### src/rtl/mem_stall_ctrl.sv
// mem_stall_ctrl: per-channel memory handshake FSMs that freeze the PC/pipeline enables until every
// outstanding memory op completes. Define MEM_STALL_TIMEOUT_EN to add a per-channel abort timer.
module mem_stall_ctrl #(
  parameter int NCH    = 2,
  parameter int NSTG   = 5,
  parameter int DATA_W = 32,
  parameter int TOUT_W = 8
) (
  input  logic                  clk,
  input  logic                  rst_n,
  input  logic [NCH-1:0]        req_i,
  input  logic [NCH-1:0]        done_i,
  input  logic [NCH*DATA_W-1:0] rdata_i,
  input  logic [NSTG-1:0]       en_i,
  output logic [NCH-1:0]        cmd_o,
  output logic [NCH*DATA_W-1:0] rdata_o,
  output logic [NSTG-1:0]       en_o,
  output logic                  busy_o,
  output logic [NCH-1:0]        err_o
);

  typedef enum logic [1:0] {IDLE, WAIT, DONE} state_t;

  logic [NCH-1:0] in_wait;
  logic [NCH-1:0] idle_req;
  logic           release_cyc;
  logic           stall;

  // A release cycle is one where nobody is still waiting; only then may finished channels retire.
  assign release_cyc = ~|in_wait;
  assign stall       = (|in_wait) | (|idle_req);
  assign busy_o      = |in_wait;
  assign en_o        = en_i & {NSTG{~stall}};

`ifdef MEM_STALL_TIMEOUT_EN
  // Abort on the edge where the counter would reach all-ones, i.e. after 2^TOUT_W-1 WAIT cycles.
  localparam logic [TOUT_W-1:0] TOUT_LAST = {TOUT_W{1'b1}} - TOUT_W'(1);
`else
  logic [TOUT_W-1:0] unused_tout;
  assign unused_tout = '0;
`endif

  for (genvar c = 0; c < NCH; c++) begin : g_ch
    state_t            state_q;
    state_t            state_d;
    logic [DATA_W-1:0] rdata_q;
    logic              abort;

    assign in_wait[c]  = (state_q == WAIT);
    assign idle_req[c] = (state_q == IDLE) && req_i[c];
    assign cmd_o[c]    = (state_q == WAIT);
    assign rdata_o[c*DATA_W +: DATA_W] = rdata_q;

    always_ff @(posedge clk or negedge rst_n) begin
      if (!rst_n) state_q <= IDLE;
      else        state_q <= state_d;
    end

    // DONE deliberately ignores req_i so a request still held by the frozen instruction is not reissued.
    always_comb begin
      state_d = state_q;
      case (state_q)
        IDLE:    if (req_i[c]) state_d = WAIT;
        WAIT:    if (done_i[c] || abort) state_d = DONE;
        DONE:    if (release_cyc) state_d = IDLE;
        default: state_d = IDLE;
      endcase
    end

    always_ff @(posedge clk or negedge rst_n) begin
      if (!rst_n) begin
        rdata_q <= '0;
      end else if (state_q == WAIT) begin
        if (done_i[c])  rdata_q <= rdata_i[c*DATA_W +: DATA_W];
        else if (abort) rdata_q <= '0;
      end
    end

`ifdef MEM_STALL_TIMEOUT_EN
    logic [TOUT_W-1:0] cnt_q;
    logic              err_q;

    assign abort    = (state_q == WAIT) && !done_i[c] && (cnt_q == TOUT_LAST);
    assign err_o[c] = err_q;

    always_ff @(posedge clk or negedge rst_n) begin
      if (!rst_n) begin
        cnt_q <= '0;
        err_q <= 1'b0;
      end else begin
        if (state_q == IDLE && req_i[c]) cnt_q <= '0;
        else if (state_q == WAIT)        cnt_q <= cnt_q + TOUT_W'(1);
        if (abort) err_q <= 1'b1;
      end
    end
`else
    assign abort    = 1'b0;
    assign err_o[c] = 1'b0;
`endif
  end

endmodule

### config.mk
export PLATFORM = ihp-sg13g2
export DESIGN_NAME = mem_stall_ctrl
export DESIGN_NICKNAME = d
export VERILOG_FILES = /design/src/rtl/mem_stall_ctrl.sv
export SDC_FILE = /design/constraint.sdc
export NUM_CORES = 1
export LEC_CHECK = 0
export BUFFER_PORTS_ARGS = -buffer_cell sg13g2_buf_2
export CAP_MARGIN = 20
export CORE_MARGIN = 20
export CORE_UTILIZATION = 51
export CTS_BUF_LIST = sg13g2_buf_4 sg13g2_buf_8
export CTS_CLUSTER_SIZE = 6
export DETAILED_ROUTE_END_ITERATION = 8
export PLACE_DENSITY = 0.87
export RECOVER_POWER = 25
export SLEW_MARGIN = 10
export SYNTH_ARGS = -nofsm -noshare
export SYNTH_HDL_FRONTEND = slang
export SYNTH_SLANG_ARGS = --single-unit
### constraint.sdc
create_clock -name clk -period 2.1 [get_ports clk]
set_input_delay 0.42 -clock clk [delete_from_list [all_inputs] [get_ports clk]]
set_output_delay 0.42 -clock clk [all_outputs]
set_load 0.02 [all_outputs]
==> results of run 1 <==
==> sequential cells by signal, indices dropped and copies added (netlist names) <==
name and flops:
g_ch.rdata_q 64, g_ch.state_q 4
==> power by group through the flow <==
stage | registers (uW) | clock network (uW) | logic (uW)
4_1_cts | 2880 | 963 | 1750
6_report | 2870 | 945 | 1720
3_3_place_gp | 2870 | 0 | 1710
3_5_place_dp | 2890 | 0 | 1750
5_1_grt | 2930 | 1020 | 1840
2_1_floorplan | 3190 | 0 | 758
==> stage by stage <==
step                      instances  area [sq um]  total power (uW)    util
final                           359          6708              5534  0.7214
after CTS                       359          6713              5599  0.7220
after detailed placement        330          6256              4638  0.6728
after global placement          330          6256              4576  0.6728
after global routing            359          6708              5792  0.7214
after floorplan                 177          4988              3951       -
==> layout make-up <==
type,instances,share of cell area
clock buffers,17,0.05843
clock inverters,12,0.009738
inverters,9,0.007303
multi-input cells,84,0.2056
flip-flops and latches,68,0.4966
tie cells,2,0.002164
repair buffers,167,0.2202
==> critical path, delay by kind of cell, from the launching register on <==
family	cells	cell delay [ns]
simple gates	1	0.17
buf+inv	1	0.14
compound gates	1	0.17
flops	1	0.21
==> layer usage <==
layer	GRT usage	wire length, um
Metal4	0	185
Metal2	0.2174	6353
Metal5	0	0
Metal3	0.1178	4556
==> cells in the mapped netlist <==
master | number | area share
nand2b_1 | 4 | 0.0073
buf_4 | 2 | 0.0058
o21ai_1 | 2 | 0.0036
a221oi_1 | 5 | 0.015
or2_1 | 2 | 0.0036
nand3b_1 | 2 | 0.0051
mux2_1 | 64 | 0.23
buf_1 | 6 | 0.0087
nand2_1 | 3 | 0.0044
dfrbpq_1 | 68 | 0.67
and3_1 | 2 | 0.0051
inv_1 | 9 | 0.0098
buf_8 | 6 | 0.028
tielo | 1 | 0.0015
==> worst paths after layout <==
check	slack (ns)	start	to
worst max-delay path	0.67	g_ch[0].state_q[0]	en_o[1]
worst min-delay path	0.28	rdata_i[6]	g_ch[0].rdata_q[6]
worst max register to register	0.95	g_ch[1].state_q[0]	g_ch[1].rdata_q[7]
worst min register to register	0.32	g_ch[0].rdata_q[17]	g_ch[0].rdata_q[17]
max in group asynchronous	1.08	rst_n	g_ch[1].rdata_q[10]
min in group asynchronous	0.37	rst_n	g_ch[1].rdata_q[8]
==> kinds of logic (layout without fill, tap and decap cells) <==
logic type	count (synthesis)	after routing	share of synthesized area
compound gates	7	7	0.01821
buf+inv	23	205	0.05282
flops	68	68	0.6689
mux	64	64	0.2332
other cells	1	2	0.001457
simple gates	13	13	0.02550
==> cell usage in the layout, fill, tap and decap left out, types with 2 or more instances in the layout <==
cell type	netlist	layout
inv_1	9	21
and3_1	2	2
nand3b_1	2	2
nand2_1	3	3
tielo	1	2
buf_1	6	21
a221oi_1	5	5
or2_1	2	2
buf_2	0	146
mux2_1	64	64
buf_8	6	16
o21ai_1	2	2
dfrbpq_1	68	68
nand2b_1	4	4
==> flow_metrics.py, run 1 <==
metrics = {
    "status": {
        "status": "complete, but fails checks",
        "violations": "fanout limit",
    },
    "clocking": {
        "postCtsHoldBufs": 0,
        "clkSinkCount": 68,
        "cts_resized": 0,
        "cts_root_buf": "buf_4",
        "cts_made_buffers": 17,
        "cts_buffer_depth": 2,
        "worstSkewPairLatency_ns": 0.33,
        "clk_pin_slew_ns": 0.03,
        "cts_max_level": 4,
        "post-cts-setup-buffers": 0,
        "cts_tree": "done",
    },
    "synthesis": {
        "ys.warnings.count": 1,
        "synth-seq-cells": 68,
        "synth_cell_types": 14,
        "synth_area_sq_um": 4981,
        "postSynthCellCount": 176,
        "avgSynthCellArea_sq_um": 28.30,
        "seq_area_frac_synth": 0.6689,
    },
    "routing": {
        "dr.first_iter.drc_count": 104,
        "antenna_left": 0,
        "vias": 1902,
        "route.detailed.drc": 0,
        "vias_per_cell": 5.298,
        "wirelength_um": 11100,
        "avgRoutedWirePerCell_um": 30.91,
        "dr.pass1.iters": 4,
    },
    "global_route": {
        "overflow": 0,
        "antenna_found_initial": 0,
        "grt_use_total": 0.08067,
        "grt_pass1_vias": 2150,
        "grt_start_max_net_pins": 17,
        "grt_first_pass_wirelength_um": 16390,
    },
    "power_and_ir_drop": {
        "p_sw_uw": 1434,
        "vdd_drop_max_uv": 5737,
        "cellPowerDensity_nw_per_um2": 824.9,
        "p_seq_frac": 0.519,
        "combPwrFrac": 0.310,
        "leakagePower_uw": 0.2176,
        "p_sw_frac": 0.2592,
        "clockPowerShare": 0.171,
        "p_int_uw": 4099,
    },
    "floorplan": {
        "rows": 25,
        "n_tap_cell": 0,
        "fp.dieH_um": 138.8,
        "ios": 149,
        "core_area_sq_um": 9299,
        "initial_utilization": 0.5356,
        "die_area_sq_um": 19270,
        "die_x_um": 138.8,
    },
    "final_layout": {
        "antennaDiodeCount": 0,
        "multi_input_area_sq_um": 1379,
        "layout-drive-gt1-share": 0.4540,
        "fin_nets": 424,
        "nFillCells": 402,
        "area_delta_synth_final_pct": 34.68,
        "seq_area_sq_um": 3331,
    },
    "sta": {
        "layout_min_cycle_time_ns": 1.429,
        "worstMarginPinSlew_ns": 0.3887,
        "rsz0062_at_grt": "false",
        "drv_fanout": 1,
        "final.setup_skew_ns": 0.006960,
        "fin_hold_ws_ns": 0.2784,
        "drv_slew": 0,
        "relSlewSlack": 0.8450,
        "fin_setup_tns_ns": 0,
        "setup_violations": 0,
        "finalCritPeriodShare": 0.6806,
        "fmax_mhz": 699.6,
        "final.setup.worst_slack_ns": 0.6706,
        "hold_violations": 0,
    },
    "setup_path": {
        "reg2reg_depth": 3,
        "cp-end-kind": "primary output",
        "crit_path_max_incr_delay_ns": 0.21,
        "setup.worst_path.class": "flop to primary output",
        "crit_slowest_cell": "dfrbpq_1",
        "cp_cell_sequence": "or2_1 > a221oi_1 > buf_2",
        "startpoint_type": "flop",
        "cp_max_fo": 6,
        "worstPathArrival_ns": 1.01,
        "required_ns": 1.68,
    },
    "placement": {
        "place_ws_ns": 0.7014,
        "hpwl_um": 9254,
        "gp_congestion": 0.5828,
        "port_buffers": 146,
    },
    "min_path": {
        "min_path_type": "input port to flop",
        "min_path_cells": 2,
    },
    "flow_run": {
        "drv_cap": 0,
    },
}
Note: power is estimated with default switching activity, not from simulation.
==> inputs of run 2 (changes only) <==
--- a/config.mk
+++ b/config.mk
@@ -8,11 +8,11 @@
 export BUFFER_PORTS_ARGS = -buffer_cell sg13g2_buf_2
 export CAP_MARGIN = 20
 export CORE_MARGIN = 20
-export CORE_UTILIZATION = 51
+export CORE_UTILIZATION = 43
 export CTS_BUF_LIST = sg13g2_buf_4 sg13g2_buf_8
 export CTS_CLUSTER_SIZE = 6
 export DETAILED_ROUTE_END_ITERATION = 8
-export PLACE_DENSITY = 0.87
+export PLACE_DENSITY = 0.78
 export RECOVER_POWER = 25
 export SLEW_MARGIN = 10
 export SYNTH_ARGS = -nofsm -noshare
==> constraint.sdc (replaced) <==
create_clock -name clk -period 1.3 [get_ports clk]
set_input_delay 0.26 -clock clk [delete_from_list [all_inputs] [get_ports clk]]
set_output_delay 0.26 -clock clk [all_outputs]
set_load 0.02 [all_outputs]
==> run 2 against run 1 <==
  * The flow still finishes with violations (fanout limit)
  * Critical path depth did not move
  * Cell area rose by 1.1%
  * Critical path type unchanged
  * Worst setup slack got worse by 0.62 ns
  * Non-clock buffer count rose by 8
  * Clock power grew 63%
  * Sequential power grew 61%
  * Largest power group unchanged
  * Power increased by 62%
  * Die area up 13%
==> flow_metrics.py, run 2 (synthesis gave the netlist of run 1 again) <==
metrics = {
    "status": {
        "status": "complete, but fails checks",
        "violations": "fanout limit",
    },
    "placement": {
        "port_buffers": 146,
        "hpwl_um": 9038,
        "dpl-instance-area_sq_um": 6318,
        "gp_congestion": 0.5965,
    },
    "min_path": {
        "hp-start": "rdata_i[23]",
        "min_path_cells": 2,
        "whs_endpoint": "g_ch[0].rdata_q[23]",
        "min_path_type": "input port to flop",
    },
    "sta": {
        "rsz0062_at_grt": "true",
        "drv_slew": 0,
        "worstMarginPinSlew_ns": 0.2397,
        "drv_fanout": 1,
        "fin_hold_ws_ns": 0.1185,
        "relSlewSlack": 0.9044,
        "finalCritPeriodShare": 0.9597,
        "layout_min_cycle_time_ns": 1.248,
        "hold_violations": 0,
        "fin_setup_tns_ns": 0,
        "final.setup_skew_ns": 0.002015,
        "setup_violations": 0,
        "fmax_mhz": 801.6,
    },
    "final_layout": {
        "antennaDiodeCount": 0,
        "finalInstanceArea_sq_um": 6782,
        "final_common_cell": "buf_2",
        "largest_register": "g_ch.rdata_q",
        "area_delta_synth_final_pct": 36.17,
        "reg_top3": "g_ch.rdata_q (64), g_ch.state_q (4)",
        "largest_reg_flops": 64,
        "layout-drive-gt1-share": 0.4605,
        "fin_nets": 432,
        "final_cell_mix": "buf_2, dfrbpq_1, mux2_1",
    },
    "setup_path": {
        "cp_num_buf_inv": 1,
        "crit_slowest_cell": "dfrbpq_2",
        "cp-end-kind": "primary output",
        "r2r_start": "g_ch[0].state_q[0]",
        "crit_path_max_incr_delay_ns": 0.20,
        "startpoint_type": "flop",
        "r2r_end": "g_ch[0].rdata_q[11]",
        "path_depth": 3,
        "cp_top_family": "flip-flops",
        "setup.worst_path.class": "flop to primary output",
        "required_ns": 1.04,
        "cp_max_fo": 6,
        "worstPathArrival_ns": 0.99,
        "r2r_slack_ns": 0.29,
        "cp_cell_sequence": "or2_2 > a221oi_1 > buf_2",
        "reg2reg_depth": 5,
    },
    "clocking": {
        "clk_pin_slew_ns": 0.03,
        "cts_root_buf": "buf_4",
        "postCtsHoldBufs": 0,
        "cts_buffer_depth": 2,
        "cts_max_level": 4,
        "clkSinkCount": 68,
        "cts_tree": "done",
        "worstSkewPairLatency_ns": 0.33,
        "cts_made_buffers": 17,
    },
    "global_route": {
        "grt_pass1_vias": 2138,
        "antenna_found_initial": 0,
        "grt_start_max_net_pins": 17,
        "grt_first_pass_wirelength_um": 15800,
        "overflow": 0,
        "grt_use_total": 0.06908,
    },
    "power_and_ir_drop": {
        "vdd_drop_max_uv": 13150,
        "cellPowerDensity_nw_per_um2": 1323,
        "leakagePower_uw": 0.3108,
    },
    "routing": {
        "dr.pass1.iters": 4,
        "wirelength_um": 10970,
        "vias": 1908,
        "antenna_left": 0,
        "dr.first_iter.drc_count": 42,
        "route.detailed.drc": 0,
        "vias_per_cell": 5.199,
        "avgRoutedWirePerCell_um": 29.90,
    },
    "floorplan": {
        "initial_utilization": 0.4559,
        "die_area_sq_um": 21790,
        "die_x_um": 147.6,
        "ios": 149,
        "core_area_sq_um": 10920,
        "rows": 27,
        "fp.dieH_um": 147.6,
        "n_tap_cell": 0,
    },
    "flow_run": {
        "drv_cap": 0,
    },
}
==> run 2: changes by cell type in the layout (fill, tap and decap cells not counted), sizes merged <==
| cell | delta |
|---|---|
| buf | +8 |
==> run 2: per-stage QoR <==
step	std cells	power (uW)	util	worst slack [ns]
after detailed placement	334	7485	0.5783	0.2288
after floorplan	177	6383	-	0.2893
after global routing	367	9367	0.6208	-0.01247
final	367	8972	0.6208	0.05244
after global placement	334	7425	0.5783	0.2457
after CTS	363	9053	0.6203	0.01151
==> run 2: cell type report <==
class / instances / area [sq um]
Clock inverter: 12 / 65.32
Fill cell: 543 / 4142
Sequential cell: 68 / 3335
Multi-Input combinational cell: 84 / 1383
Inverter: 9 / 48.99
Clock buffer: 17 / 391.9
Timing Repair Buffer: 175 / 1544
Tie cell: 2 / 14.52
==> run 2: timing repair <==
item | in CTS | in global routing
pin swaps | 3 | 3
gates resized for setup | 1 | 3
setup buffers | 0 | 4
setup endpoints to repair | 1 | 5
cloned | 0 | 0
==> run 2: worst max-delay path by stage <==
stage / startpoint / to
after global placement: done_i[0] / g_ch[0].rdata_q[28]
after floorplan: req_i[0] / en_o[0]
after detailed placement: req_i[0] / en_o[3]
after global routing: g_ch[1].state_q[0] / en_o[4]
after CTS: g_ch[0].state_q[0] / en_o[3]
final: g_ch[1].state_q[0] / en_o[3]
==> run 2: where the power goes <==
part | internal, uW | switching, uW | total (uW)
logic | 1420 | 1400 | 2820
registers | 4280 | 332 | 4610
clock network | 954 | 582 | 1540
==> run 2: layer usage <==
| layer | vias up | global-route usage | wire, um |
|---|---|---|---|
| Metal1 | 1040 | - | - |
| Metal2 | 860 | 0.1620 | 5585 |
| Metal3 | 8 | 0.1191 | 5359 |
| Metal4 | 0 | 0 | 28 |
| Metal5 | - | 0 | 0 |
